**src/rtl/oled_pkg.sv**
```systemverilog
// Shared types and constants for the OLED controller target: FSM states, opcode masks,
// synchronizer bundle layout and the instruction decoder.
package oled_pkg;

    typedef enum logic [1:0] {
        ST_IDLE  = 2'd0,
        ST_BUSY  = 2'd1,
        ST_CLEAR = 2'd2
    } state_e;

    typedef enum logic [2:0] {
        OP_NOP      = 3'd0,
        OP_CLEAR    = 3'd1,
        OP_HOME     = 3'd2,
        OP_ENTRY    = 3'd3,
        OP_SET_ADDR = 3'd4
    } op_e;

    localparam logic [7:0] MASK_SET_ADDR = 8'h80;
    localparam logic [7:0] MASK_RESERVED = 8'h78;
    localparam logic [7:0] MASK_ENTRY    = 8'h04;
    localparam logic [7:0] MASK_HOME     = 8'h02;
    localparam logic [7:0] MASK_CLEAR    = 8'h01;
    localparam int         ENTRY_ID_BIT  = 1;

    localparam int DDRAM_DEPTH = 128;
    localparam int SYNC_W      = 11;

    typedef struct packed {
        logic       rs;
        logic       rd;
        logic       en;
        logic [7:0] db;
    } pins_t;

    // Idle bus looks like "read, strobe low" so reset never fakes a falling edge.
    localparam pins_t PINS_RST = '{rs: 1'b0, rd: 1'b1, en: 1'b0, db: 8'h00};

    // Highest set bit selects the instruction; 0x08-0x7F and 0x00 are accepted no-ops.
    function automatic op_e decode_op(input logic [7:0] v);
        if ((v & MASK_SET_ADDR) != 8'h00) return OP_SET_ADDR;
        if ((v & MASK_RESERVED) != 8'h00) return OP_NOP;
        if ((v & MASK_ENTRY) != 8'h00)    return OP_ENTRY;
        if ((v & MASK_HOME) != 8'h00)     return OP_HOME;
        if ((v & MASK_CLEAR) != 8'h00)    return OP_CLEAR;
        return OP_NOP;
    endfunction

endpackage

```
**src/rtl/oled_sync.sv**
```systemverilog
// Two-flop synchronizer for a group of asynchronous bus inputs, with a per-bit reset value.
module oled_sync #(
    parameter int             W       = 11,
    parameter logic [W-1:0]   RST_VAL = '0
) (
    input  logic         clk,
    input  logic         reset,
    input  logic [W-1:0] d,
    output logic [W-1:0] q
);

    logic [W-1:0] meta;

    always_ff @(posedge clk or posedge reset) begin
        if (reset) begin
            meta <= RST_VAL;
            q    <= RST_VAL;
        end else begin
            meta <= d;
            q    <= meta;
        end
    end

endmodule

```
**src/rtl/oled_target.sv**
```systemverilog
// Parallel-bus OLED controller target: instruction/data decode, address counter, DDRAM and busy FSM.
// Optional feature: define OLED_TARGET_DATA_READ_EN to serve DDRAM data reads.
module oled_target
    import oled_pkg::*;
#(
    parameter int BUSY_CYCLES  = 240,
    parameter int CLEAR_CYCLES = 12000
) (
    input  logic       clk,
    input  logic       reset,
    input  logic       rs_pin,
    input  logic       read_pin,
    input  logic       enable_pin,
    input  logic [7:0] db_in,
    output logic [7:0] db_out,
    output logic       db_oe,
    output logic       busy,
    output logic       wr_valid,
    output logic [6:0] wr_addr,
    output logic [7:0] wr_data,
    output logic       clear_pulse,
    output logic       overrun
);

    localparam int CNT_MAX = (CLEAR_CYCLES > BUSY_CYCLES) ? CLEAR_CYCLES : BUSY_CYCLES;
    localparam int CW      = $clog2(CNT_MAX + 1);

    pins_t pins_raw, pins_s;
    assign pins_raw = '{rs: rs_pin, rd: read_pin, en: enable_pin, db: db_in};

    oled_sync #(.W(SYNC_W), .RST_VAL(PINS_RST)) u_sync (
        .clk   (clk),
        .reset (reset),
        .d     (pins_raw),
        .q     (pins_s)
    );

    // Bus fields captured while E is high; the falling edge acts on these.
    logic       en_d;
    logic       lat_rs, lat_rd;
    logic [7:0] lat_db;

    always_ff @(posedge clk or posedge reset) begin
        if (reset) begin
            en_d   <= 1'b0;
            lat_rs <= 1'b0;
            lat_rd <= 1'b1;
            lat_db <= 8'h00;
        end else begin
            en_d <= pins_s.en;
            if (pins_s.en) begin
                lat_rs <= pins_s.rs;
                lat_rd <= pins_s.rd;
                lat_db <= pins_s.db;
            end
        end
    end

    logic fall, wr_acc, rd_done, is_busy, instr_acc, data_acc, rd_step;
    op_e  op;

    assign fall      = en_d & ~pins_s.en;
    assign wr_acc    = fall & ~lat_rd;
    assign rd_done   = fall & lat_rd;
    assign op        = decode_op(lat_db);
    assign instr_acc = wr_acc & ~is_busy & ~lat_rs;
    assign data_acc  = wr_acc & ~is_busy & lat_rs;
`ifdef OLED_TARGET_DATA_READ_EN
    assign rd_step   = rd_done & lat_rs;
`else
    assign rd_step   = 1'b0;
`endif

    state_e        state, state_nxt;
    logic [CW-1:0] cnt;
    logic          cnt_done;

    assign is_busy  = (state != ST_IDLE);
    assign cnt_done = ((state == ST_BUSY)  && (cnt == CW'(BUSY_CYCLES - 1))) ||
                      ((state == ST_CLEAR) && (cnt == CW'(CLEAR_CYCLES - 1)));

    always_ff @(posedge clk or posedge reset) begin
        if (reset) begin
            state <= ST_IDLE;
            cnt   <= '0;
        end else begin
            state <= state_nxt;
            cnt   <= (state == ST_IDLE || cnt_done) ? '0 : cnt + CW'(1);
        end
    end

    always_comb begin
        state_nxt = state;
        busy      = is_busy;
        case (state)
            ST_IDLE:  if (instr_acc) state_nxt = (op == OP_CLEAR) ? ST_CLEAR : ST_BUSY;
            ST_BUSY,
            ST_CLEAR: if (cnt_done)  state_nxt = ST_IDLE;
            default:  state_nxt = ST_IDLE;
        endcase
    end

    logic [6:0] ac;
    logic       id;

    always_ff @(posedge clk or posedge reset) begin
        if (reset) begin
            ac <= 7'd0;
            id <= 1'b1;
        end else if (instr_acc) begin
            case (op)
                OP_CLEAR:    begin ac <= 7'd0; id <= 1'b1; end
                OP_HOME:     ac <= 7'd0;
                OP_ENTRY:    id <= lat_db[ENTRY_ID_BIT];
                OP_SET_ADDR: ac <= lat_db[6:0];
                default:     ;
            endcase
        end else if (data_acc || rd_step) begin
            ac <= id ? ac + 7'd1 : ac - 7'd1;
        end
    end

    always_ff @(posedge clk or posedge reset) begin
        if (reset) begin
            wr_valid    <= 1'b0;
            wr_addr     <= 7'd0;
            wr_data     <= 8'h00;
            clear_pulse <= 1'b0;
            overrun     <= 1'b0;
        end else begin
            wr_valid    <= data_acc;
            clear_pulse <= instr_acc && (op == OP_CLEAR);
            overrun     <= wr_acc & is_busy;
            if (data_acc) begin
                wr_addr <= ac;
                wr_data <= lat_db;
            end
        end
    end

    // DDRAM is not reset; the clear sweep owns it for the first 128 cycles of CLEAR.
    logic [7:0] ddram [DDRAM_DEPTH];
    logic       clr_we;

    assign clr_we = (state == ST_CLEAR) && (cnt < CW'(DDRAM_DEPTH));

    always_ff @(posedge clk) begin
        if (clr_we)
            ddram[cnt[6:0]] <= 8'h00;
        else if (data_acc)
            ddram[ac] <= lat_db;
    end

    assign db_oe = pins_s.rd & pins_s.en;

    always_comb begin
        db_out = 8'h00;
        if (db_oe) begin
            if (!pins_s.rs)
                db_out = {is_busy, ac};
`ifdef OLED_TARGET_DATA_READ_EN
            else
                db_out = ddram[ac];
`endif
        end
    end

endmodule

```
**config.mk**
```make
export PLATFORM = asap7
export DESIGN_NAME = oled_target
export DESIGN_NICKNAME = d
export VERILOG_FILES = /design/src/rtl/oled_pkg.sv /design/src/rtl/oled_sync.sv /design/src/rtl/oled_target.sv
export SDC_FILE = /design/constraint.sdc
export NUM_CORES = 1
export LEC_CHECK = 0
export BUFFER_PORTS_ARGS = -buffer_cell BUFx2_ASAP7_75t_R
export CAP_MARGIN = 20
export CORE_AREA = 1 1 15 15.2
export CORNER = TC
export CTS_CLUSTER_DIAMETER = 5
export DETAILED_ROUTE_END_ITERATION = 8
export DIE_AREA = 0 0 16 16.2
export GPL_TIMING_DRIVEN = 0
export PLACE_DENSITY = 0.53
export SETUP_SLACK_MARGIN = 50.0
export SYNTH_ARGS = -nofsm -noshare
export SYNTH_HDL_FRONTEND = slang
export SYNTH_SLANG_ARGS = --single-unit
```
**constraint.sdc**
```tcl
# times in ps, capacitances in fF
create_clock -name clk -period 650 [get_ports clk]
set_clock_uncertainty 5 [all_clocks]
set_input_delay 32.5 -clock clk [delete_from_list [all_inputs] [get_ports clk]]
set_output_delay 32.5 -clock clk [all_outputs]
set_load 2 [all_outputs]
```
Word-level counts from Yosys, hierarchy flattened:

Index checks and enable logic that the tools add are counted.

* logic and storage cells: 92
* input port bits: 13
* output and inout bits: 28
* register bits: 75

* bitwise operators: 11
* muxes and demuxes: 37
* reduce and logical (&&, ||, !) cells: 15
* eq/ne operators: 11
* add/sub/neg operators: 3

Operator list (count)
* 3-bit two-way mux: 10
* 7-bit two-way mux: 3
* 8-bit two-way mux: 2
* 1-bit two-way mux: 15
* 14-bit by 1-bit adder with 14-bit output (second input constant): 1
* 14-bit == test (second input constant): 1
* 14-bit by 8-bit == test with 1-bit output (second input constant): 1
* 14-bit two-way mux: 1
* 7-bit case mux with 2 select lines: 1
* 8-bit nonzero test: 1
* 7-bit by 1-bit adder with 7-bit output (second input constant): 1
* 1-bit AND: 7
* 7-bit by 1-bit subtractor with 7-bit output (second input constant): 1
* 3-bit by 2-bit == test with 1-bit output (second input constant): 2
* 2-bit two-way mux: 3
* 2-bit AND reduction: 3
* 2-bit nonzero test: 3
* 2-bit != test (second input constant): 2
* 1-bit inverter: 4
* 2-bit case mux with 2 select lines: 1
* 2-bit OR reduction: 2
* 3-bit by 1-bit == test with 1-bit output (second input constant): 1
* 3-bit == test (second input constant): 1
* 1-bit logical AND: 3
* 6 further kinds: 7

Logic depth before layout (Yosys ltp):

Gate-level depths: netlist of the first run.

* word-level depth: 21
* gate-level depth with buffers: 7
* mapped depth without buffers: 7

Modules after synthesis:

Synthesis of the first run repeated with hierarchy kept, for this count alone.

* cells, all modules: 320
* area, all modules: 50.068 um^2

By module, submodules not included
* oled_target: area each 40.008 um^2, cells each 274, sequential area each 20.091 um^2, times used 1
* oled_sync: area each 10.060 um^2, cells each 46, sequential area each 8.340 um^2, times used 1

Worst setup path before layout of the first run:

Ideal clock, no wire load.

* kind: register to register
* from: register cnt[4]
* to: register cnt[11]
* library setup time: 18.5 ps
* clock period less this slack: 310.2 ps
* arrival time: 286.6 ps
* cell stages (with the launch flop): 6
* buffers on the path: 0
* data required time: 626.5 ps
* setup slack: 339.8 ps
* cells stage by stage: DFFASRHQNx1 OR5x1 OR5x1 OR3x1 XOR2x2 AND2x4

* longest elaborated chain between the ends: 5
* elaborated cells on any way between the ends: 8
* classes of those cells: add/sub: 1; eq/ne: 2; mux: 1; reduce/logical: 4

RTL lines
* start: declaration: line oled_target.sv:75 `logic [CW-1:0] cnt;`
* start signal: assignment: line oled_target.sv:88 `cnt <= (state == ST_IDLE || cnt_done) ? '0 : cnt + CW'(1);`
* parallel branches: the longest is 4 deep, another holds 14-bit by 1-bit adder with 14-bit output
* 14-bit two-way mux (*): line oled_target.sv:88

Every way passes the cells marked *.
A chain may end at the register's enable or synchronous reset.

Final worst setup path of the first run:

Ends and elaborated chain as after synthesis.

==> results.sh, run 1 <==
export IMPL_grt_ovfl_total=0
export IMPL_crit_path_max_fanout=6
export IMPL_num_rows=52
export IMPL_grt_max_degree=26
export IMPL_antennaDiodeCount=0
export IMPL_netlist_area_sq_um=48.1
export IMPL_worstPathArrival_ps=374
export IMPL_hold_class="in -> reg"
export IMPL_drv_slew=0
export IMPL_cts_htree_levels=3
export IMPL_initial_core_util_pct=24.6
export IMPL_wl_per_cell_microns=1.55
export IMPL_power_uw=388
export IMPL_cts_tree="built"
export IMPL_ir_worst_vdd_mv=1.39
export IMPL_pin_count=41
export IMPL_placedCellCount=524
export IMPL_fin_nets=481
export IMPL_hold_start="db_in[4]"
export IMPL_max_slew_worst_pin_slew_ps=86.1
export IMPL_clock_sinks=75
export IMPL_coreArea_sq_um=196
export IMPL_ys_warn_count=1
export IMPL_via_per_inst=5.48
export IMPL_setup_viol=0
export IMPL_worstPathRequired_ps=691
export IMPL_multiInputGateArea_sq_um=16.6
export IMPL_numCtsBuffers=9
export IMPL_grt_setup_unrepaired="no"
export IMPL_syn_inst=303
export IMPL_worstHoldPathCells=4
export IMPL_portBuffers=40
export IMPL_via_count=3155
export IMPL_reg2reg_slack_ps=317
export IMPL_setup_tns_ps=0
export IMPL_cts_resized_gates=0
export IMPL_dieArea_sq_um=259
export IMPL_synth_seq_area_share_pct=59.1
export IMPL_clk_path_buf_depth=2
export IMPL_die_y_microns=16.2
export IMPL_avgSynthCellArea_sq_um=0.159
export IMPL_status="complete, no violations"
export IMPL_yosys_register_bits=75
export IMPL_total_leakage_power_uw=0.0404
export IMPL_fmax_mhz=3010
export IMPL_syn_to_final_growth_pct=30.2
export IMPL_power_density_mw_per_mm2=6190
export IMPL_drv_cap=0
export IMPL_startpoint="cnt[4]$_DFF_PP0_"
export IMPL_period_needed_ps=333
export IMPL_crit_type="reg -> reg"
export IMPL_hold_end="u_sync.meta[4]$_DFF_PP0_"
export IMPL_end_kind="register"
export IMPL_first_global_vias=3139
export IMPL_drive_above_1_share_pct=33.3
export IMPL_fill_cells=939
export IMPL_final_cells=576
export IMPL_globalplace_congestion=0.520
export IMPL_ant_nets=0
export IMPL_grt_pass1_wl_microns=1500
export IMPL_slew_headroom_pct=73.1
export IMPL_dp_hpwl_microns=675
export IMPL_regArea_sq_um=28.4
export IMPL_clk_latency_ps=64
export IMPL_post_route_util_pct=32.0
export IMPL_drt_total_wl_microns=893
export IMPL_hold_viol=0
export IMPL_drtIter0Drc=54
export IMPL_ys_types=30
export IMPL_cts_setup_buffers=0
export IMPL_r2r_cells=5
export IMPL_r2r_start="cnt[4]$_DFF_PP0_"
export IMPL_clkTransAtPathRegs_ps=23
export IMPL_grt_use_total_pct=4.48
export IMPL_first_pass_iters=3
export IMPL_cp_start_kind="register"
export IMPL_period_share_pct=51.2
export IMPL_timing_rr_end="cnt[11]$_DFF_PP0_"
export IMPL_fp_dieW_microns=16
export IMPL_cts_root_buf="BUFx4"
export IMPL_ctsHoldBuffers=36
export IMPL_drc=0
## state kept, by name, summed over array words and instances (netlist names), 2 cells and up
register,flops
cnt,14
u_sync.meta,11
u_sync.q,11
lat_db,8
wr_data,8
ac,7
wr_addr,7
state,2
## cells in the final DEF (no fill, tap or decap)
cell type,Yosys,layout
AO21x1,4,4
AO22x1,1,1
BUFx16f,0,2
OA31x2,1,1
INVx2,2,3
OAI21x1,7,7
DFFASRHQNx1,75,75
OR3x1,9,9
AND4x1,10,10
BUFx4,0,9
AND2x2,12,12
INVx4,0,1
NAND2x1,33,33
XOR2x2,2,2
FAx1,1,1
AOI21x1,5,5
BUFx8,0,2
OR5x1,3,3
NOR2x1,5,5
OA21x2,26,26
AO32x1,6,6
XNOR2x1,1,1
INVx1,52,51
AOI22x1,2,2
INVx3,0,2
AND5x1,2,2
BUFx12f,0,1
AND2x4,2,2
BUFx2,9,86
TIEHIx1,1,75
AND3x1,20,20
OR4x1,3,3
AO221x1,2,2
XNOR2x2,1,1
OR2x2,4,4
OA211x2,2,2
BUFx10,0,1
## how the worst max path moves through the flow
stage	to	slack [ps]	cells after the start
floorplan	id$_DFFE_PP1P_	321	1
CTS	cnt[11]$_DFF_PP0_	319	5
global placement	id$_DFFE_PP1P_	222	2
global route	cnt[11]$_DFF_PP0_	314	5
finish	cnt[11]$_DFF_PP0_	317	5
detailed placement	cnt[11]$_DFF_PP0_	326	5
## where the power goes
part / internal, uW / switching, uW
registers: 149 / 22.6
clock network: 44.9 / 46.5
logic: 62.7 / 61.6
## layout make-up
type                       count  area share, %
sequential                    75           45.4
multi-input combinational    164           26.5
buffer                         9           1.05
timing repair buffer          79           10.3
tap                          104           4.84
tie                           75           5.24
inverter                      54           3.84
clock inverter                 3          0.373
clock buffer                  13           2.47
## synth_stat cells
cell,count,area (sq um)
AO21x1,4,0.350
DFFASRHQNx1,75,28.4
AOI22x1,2,0.292
AO32x1,6,0.700
TIEHIx1,1,0.0437
AND2x2,12,1.05
OR3x1,9,0.787
AND4x1,10,1.02
OA21x2,26,2.65
AO221x1,2,0.292
XNOR2x2,1,0.160
XOR2x2,2,0.321
XNOR2x1,1,0.175
INVx2,2,0.117
OR5x1,3,0.350
AND5x1,2,0.233
FAx1,1,0.204
OR2x2,4,0.350
OA211x2,2,0.233
AO22x1,1,0.131
OA31x2,1,0.219
NOR2x1,5,0.437
OR4x1,3,0.306
NAND2x1,33,2.89
INVx1,52,2.27
AND3x1,20,1.75
BUFx2,9,0.656
AND2x4,2,0.292
AOI21x1,5,0.583
OAI21x1,7,0.816
## through the flow
step	setup WS, ps	hold WS [ps]	instance area [sq um]
3_5_place_dp	326	33.0	58.2
6_report	317	12.7	62.6
2_1_floorplan	321	17.1	51.4
5_1_grt	314	6.33	62.6
4_1_cts	319	9.16	62.6
3_3_place_gp	222	33.1	57.3
## logic make-up after synthesis
| kind of cell | share of synthesized area [%] |
|---|---|
| fa+ha+maj | 0.424 |
| simple gates | 19.7 |
| other cells | 0.0909 |
| xor+xnor | 1.36 |
| flops | 59.1 |
| buf+inv | 6.33 |
| compound gates | 13.0 |
## routing by layer
| layer | track usage [%] | wire (microns) | vias up |
|---|---|---|---|
| M1 | - | - | 1246 |
| M5 | 2.25 | 36 | 0 |
| M6 | 0 | 0 | 0 |
| M3 | 9.01 | 454 | 103 |
| M2 | 9.57 | 359 | 1774 |
| M4 | 1.15 | 42 | 32 |
| M7 | 0 | 0 | - |
## critical path, stage by stage, from the launching register on
cell and delay [ps]:
DFFASRHQNx1 75, OR5x1 68, OR5x1 71, OR3x1 41, XOR2x2 37, AND2x4 18
Note: power is estimated with default switching activity, not from simulation.
==> inputs of run 2 (changes only) <==
--- a/config.mk
+++ b/config.mk
@@ -13,7 +13,7 @@
 export DETAILED_ROUTE_END_ITERATION = 8
 export DIE_AREA = 0 0 16 16.2
 export GPL_TIMING_DRIVEN = 0
-export PLACE_DENSITY = 0.53
+export PLACE_DENSITY = 0.55
 export SETUP_SLACK_MARGIN = 50.0
 export SYNTH_ARGS = -nofsm -noshare
 export SYNTH_HDL_FRONTEND = slang
==> constraint.sdc (replaced) <==
# times in ps, capacitances in fF
create_clock -name clk -period 290 [get_ports clk]
set_clock_uncertainty 5 [all_clocks]
set_input_delay 14.5 -clock clk [delete_from_list [all_inputs] [get_ports clk]]
set_output_delay 14.5 -clock clk [all_outputs]
set_load 2 [all_outputs]
==> results.sh, run 2 (synthesis gave the netlist of run 1 again) <==
export IMPL_status="finished with violations"
export IMPL_violations="setup timing"
export IMPL_drive_above_1_share_pct=45.3
export IMPL_clk_latency_ps=65
export IMPL_dp_hpwl_microns=672
export IMPL_worstPathRequired_ps=331
export IMPL_crit_slowest_cell="DFFASRHQNx1"
export IMPL_crit_type="reg -> reg"
export IMPL_hold_viol=0
export IMPL_startpoint="cnt[1]$_DFF_PP0_"
export IMPL_largest_reg_flops=14
export IMPL_fin_nets=547
export IMPL_syn_to_final_growth_pct=46.9
export IMPL_power_uw=947
export IMPL_ant_nets=0
export IMPL_crit_path_max_fanout=5
export IMPL_setup_viol=1
export IMPL_grt_pass1_wl_microns=1630
export IMPL_fp_dieW_microns=16
export IMPL_reg2reg_slack_ps=-0.05
export IMPL_worstPathArrival_ps=331
export IMPL_end_kind="register"
export IMPL_r2r_cells=5
export IMPL_hold_class="in -> async"
export IMPL_pin_count=41
export IMPL_wl_per_cell_microns=1.56
export IMPL_via_count=3535
export IMPL_clk_path_buf_depth=2
export IMPL_crit_path_frequent_cell="OR5x1"
export IMPL_cp_start_kind="register"
export IMPL_num_rows=52
export IMPL_final_cells=641
export IMPL_layout_common_cells="BUFx2 (82), DFFASRHQNx1 (75), TIEHIx1 (75)"
export IMPL_r2r_start="cnt[1]$_DFF_PP0_"
export IMPL_drt_total_wl_microns=998
export IMPL_initial_core_util_pct=24.6
export IMPL_antennaDiodeCount=0
export IMPL_regMostFlops="cnt"
export IMPL_globalplace_congestion=0.523
export IMPL_whs_ps=5.70
export IMPL_first_global_vias=3478
export IMPL_fill_cells=947
export IMPL_drv_slew=0
export IMPL_coreArea_sq_um=196
export IMPL_dieArea_sq_um=259
export IMPL_crit_path_cell_trace="OR5x1, OR5x1, OR3x1, XOR2x2, AND2x4"
export IMPL_grt_ovfl_total=0
export IMPL_layout_commonest_cell="BUFx2"
export IMPL_via_per_inst=5.51
export IMPL_fmax_mhz=3450
export IMPL_clock_sinks=75
export IMPL_cts_htree_levels=3
export IMPL_clkTransAtPathRegs_ps=25
export IMPL_slowest_delay_ps=64
export IMPL_cts_tree="built"
export IMPL_grt_max_degree=29
export IMPL_period_share_pct=100
export IMPL_grt_setup_unrepaired="yes"
export IMPL_cts_root_buf="BUFx4"
export IMPL_die_y_microns=16.2
export IMPL_grt_use_total_pct=4.94
export IMPL_numCtsBuffers=9
export IMPL_first_pass_iters=3
export IMPL_portBuffers=40
export IMPL_max_slew_worst_pin_slew_ps=70.9
export IMPL_total_leakage_power_uw=0.0547
export IMPL_ir_worst_vdd_mv=3.49
export IMPL_placedCellCount=523
export IMPL_drtIter0Drc=46
export IMPL_period_needed_ps=290
export IMPL_fin_ws_ps=-0.0483
export IMPL_slew_headroom_pct=77.8
export IMPL_drv_cap=0
export IMPL_power_density_mw_per_mm2=13400
export IMPL_drc=0
export IMPL_reg_top3="cnt: 14 flops, u_sync.meta: 11 flops, u_sync.q: 11 flops"
## run 2: changes by cell type in the layout (fill, tap and decap cells not counted), moves of 3 or more
cell | previous run | this run
BUFx3 | 0 | 52
NAND2x2 | 0 | 11
NAND2x1 | 33 | 22
INVx1 | 51 | 47
NOR2x2 | 0 | 3
BUFx6f | 0 | 16
BUFx2 | 86 | 82
## run 2: worst paths after layout
| check | end |
|---|---|
| worst max-delay path | cnt[11]$_DFF_PP0_ |
| worst min-delay path | id$_DFFE_PP1P_ |
| worst max register to register | cnt[11]$_DFF_PP0_ |
| worst min register to register | u_sync.q[1]$_DFF_PP0_ |
| max in group asynchronous | lat_db[1]$_DFFE_PP0P_ |
| min in group clk | u_sync.meta[5]$_DFF_PP0_ |
## run 2: area by class of cell
cell class | count | area (sq um) | share of cell area [%]
plain buffers | 9 | 1.40 | 1.98
clock buffers | 11 | 1.20 | 1.69
clock inverters | 4 | 0.306 | 0.433
inverters | 54 | 2.55 | 3.61
multi-input cells | 165 | 17.9 | 25.4
flip-flops and latches | 75 | 28.4 | 40.2
well taps | 104 | 3.03 | 4.29
tie cells | 75 | 3.28 | 4.64
repair buffers | 144 | 12.6 | 17.8
## run 2: repair_timing
item / in CTS / in global routing
hold endpoints to repair: 30 / 0
setup buffers: 40 / 10
resized for setup: 43 / 18
pin swaps: 23 / 23
hold buffers: 48 / 0
endpoints found under the setup margin: 46 / 47
cloned: 5 / 0
## run 2: metrics by stage
stage / cell area [sq um] / utilization (%) / setup TNS (ps) / worst slack [ps]
after detailed placement: 58.5 / 29.9 / -53.5 / -27.0
after CTS: 68.7 / 35.1 / -5.33 / -5.33
final: 70.7 / 36.1 / -0.0483 / -0.0483
after floorplan: 51.9 / - / -12.0 / -12.0
after global placement: 57.9 / 29.6 / -43.5 / -25.5
after global routing: 70.7 / 36.1 / -7.26 / -7.26
## run 2: layer usage
| layer | track usage (%) | vias to the layer above | part of all wire [%] | wire length (microns) |
|---|---|---|---|---|
| M7 | 0 | - | 0 | 0 |
| M6 | 0 | 0 | 0 | 0 |
| M5 | 1.89 | 0 | 3.3 | 33 |
| M4 | 1.66 | 38 | 7.1 | 71 |
| M3 | 9.97 | 153 | 50 | 501 |
| M2 | 10.6 | 1966 | 39 | 391 |
| M1 | - | 1378 | - | - |
## run 2: critical path, delay by kind of cell (launching register included)
family / cells / cell delay, ps
XOR/XNOR: 1 / 36
flip-flops: 1 / 64
AND/OR/NAND/NOR: 4 / 168
## run 2: power breakdown
| group | total, uW | internal, uW | switching (uW) |
|---|---|---|---|
| combinational | 390 | 210 | 180 |
| sequential | 371 | 335 | 36.6 |
| clock | 185 | 79.3 | 106 |
| total | 947 | 625 | 322 |
==> inputs of run 3 (changes only) <==
--- a/config.mk
+++ b/config.mk
@@ -13,8 +13,10 @@
 export DETAILED_ROUTE_END_ITERATION = 8
 export DIE_AREA = 0 0 16 16.2
 export GPL_TIMING_DRIVEN = 0
+export HOLD_SLACK_MARGIN = 15.0
 export PLACE_DENSITY = 0.55
 export SETUP_SLACK_MARGIN = 50.0
+export SKIP_CTS_REPAIR_TIMING = 1
 export SYNTH_ARGS = -nofsm -noshare
 export SYNTH_HDL_FRONTEND = slang
 export SYNTH_SLANG_ARGS = --single-unit
==> results.sh, run 3 (synthesis gave the netlist of run 1 again) <==
export IMPL_status="finished with violations"
export IMPL_violations="setup timing"
export IMPL_dr_max_layer_used="M5"
export IMPL_timing_rr_end="cnt[11]$_DFF_PP0_"
export IMPL_dp_hpwl_microns=672
export IMPL_fill_cells=956
export IMPL_coreArea_sq_um=196
export IMPL_clk_latency_ps=64
export IMPL_fin_nets=554
export IMPL_antennaDiodeCount=0
export IMPL_m2Wirelength_microns=407
export IMPL_grt_max_degree=29
export IMPL_layout_commonest_cell="BUFx2"
export IMPL_fmax_mhz=3200
export IMPL_first_pass_iters=2
export IMPL_ant_nets=0
export IMPL_max_slew_worst_pin_slew_ps=69.3
export IMPL_drc=0
export IMPL_drive_above_1_share_pct=43.9
export IMPL_hold_viol=0
export IMPL_cts_root_buf="BUFx4"
export IMPL_crit_path_max_fanout=6
export IMPL_via_per_inst=5.49
export IMPL_grt_ovfl_total=0
export IMPL_num_rows=52
export IMPL_period_needed_ps=313
export IMPL_clock_sinks=75
export IMPL_wl_per_cell_microns=1.55
export IMPL_globalplace_congestion=0.523
export IMPL_die_y_microns=16.2
export IMPL_dieArea_sq_um=259
export IMPL_drv_cap=0
export IMPL_grt_use_total_pct=4.43
export IMPL_power_uw=916
export IMPL_pin_count=41
export IMPL_multiInputGateArea_sq_um=17.4
export IMPL_worstPathRequired_ps=331
export IMPL_regArea_sq_um=28.4
export IMPL_fp_dieW_microns=16
export IMPL_drt_total_wl_microns=1010
export IMPL_clk_path_buf_depth=2
export IMPL_cts_tree="built"
export IMPL_numCtsBuffers=9
export IMPL_total_leakage_power_uw=0.0535
export IMPL_largest_reg_flops=14
export IMPL_reg2reg_slack_ps=-23
export IMPL_portBuffers=40
export IMPL_layout_common_cells="BUFx2 (95), DFFASRHQNx1 (75), TIEHIx1 (75)"
export IMPL_wl_m3_microns=506
export IMPL_reg_top3="cnt: 14 flops, u_sync.meta: 11 flops, u_sync.q: 11 flops"
export IMPL_wl_m4_microns=59
export IMPL_hold_class="in -> async"
export IMPL_cts_htree_levels=3
export IMPL_fin_ws_ps=-22.6
export IMPL_end_kind="register"
export IMPL_cp_start_kind="register"
export IMPL_grt_pass1_wl_microns=1460
export IMPL_setup_tns_ps=-72.8
export IMPL_crit_type="reg -> reg"
export IMPL_first_global_vias=3005
export IMPL_via_count=3555
export IMPL_r2r_cells=5
export IMPL_regMostFlops="cnt"
export IMPL_slew_headroom_pct=78.3
export IMPL_drv_slew=0
export IMPL_initial_core_util_pct=24.6
export IMPL_whs_ps=23.2
export IMPL_grt_setup_unrepaired="yes"
export IMPL_period_share_pct=108
export IMPL_drtIter0Drc=59
export IMPL_syn_to_final_growth_pct=46.0
export IMPL_clkTransAtPathRegs_ps=25
export IMPL_power_density_mw_per_mm2=13000
export IMPL_setup_viol=10
export IMPL_r2r_start="cnt[1]$_DFF_PP0_"
export IMPL_ir_worst_vdd_mv=3.39
export IMPL_worstPathArrival_ps=354
[run 3: changes by cell type in the layout (fill, tap and decap cells not counted), moves of 2 or more]
cell,before,now
BUFx2,82,95
NAND2x1,22,29
NAND2x2,11,4
BUFx6f,16,11
INVx1,47,50
INVx2,5,2
BUFx3,52,50
[run 3: worst max path at each step]
stage                                 from                 to  cells past startpoint
after CTS                 cnt[0]$_DFF_PP0_  cnt[11]$_DFF_PP0_                      5
final                     cnt[1]$_DFF_PP0_  cnt[11]$_DFF_PP0_                      5
after global placement    cnt[0]$_DFF_PP0_  cnt[11]$_DFF_PP0_                      5
after global routing      cnt[1]$_DFF_PP0_  cnt[11]$_DFF_PP0_                      5
after detailed placement  cnt[0]$_DFF_PP0_  cnt[11]$_DFF_PP0_                      5
after floorplan           cnt[0]$_DFF_PP0_  cnt[11]$_DFF_PP0_                      5
[run 3: cell type report]
class | count | share of cell area, %
Buffer | 9 | 1.99
Clock buffer | 11 | 1.70
Clock inverter | 4 | 0.436
Inverter | 54 | 3.57
Multi-Input combinational cell | 165 | 24.8
Sequential cell | 75 | 40.5
Tap cell | 104 | 4.32
Tie cell | 75 | 4.67
Timing Repair Buffer | 151 | 18.1
[run 3: per-stage QoR]
stage | instance area (sq um) | util, % | cells | setup slack (ps)
detailed placement | 58.5 | 29.9 | 523 | -27.0
finish | 70.3 | 35.9 | 648 | -22.6
floorplan | 51.9 | - | 377 | -12.0
global placement | 57.9 | 29.6 | 521 | -25.5
global route | 70.3 | 35.9 | 648 | -28.3
CTS | 60.0 | 30.7 | 538 | -33.3
[run 3: report_power, final]
part / internal (uW) / switching (uW) / total (uW)
Clock: 79.3 / 106 / 185
Combinational: 189 / 166 / 355
Sequential: 335 / 40.8 / 376
Total: 603 / 312 / 916
[run 3: metal layers]
layer / GRT usage, % / vias up
M7: 0 / -
M4: 1.72 / 34
M2: 9.56 / 1997
M5: 1.95 / 0
M1: - / 1391
M6: 0 / 0
M3: 8.53 / 133
[run 3: worst max-delay path, stage by stage (launching register included)]
cell	delay (ps)
DFFASRHQNx1	73
OR5x1	60
OR5x1	64
OR3x1	40
XOR2x2	35
AND2x4	18
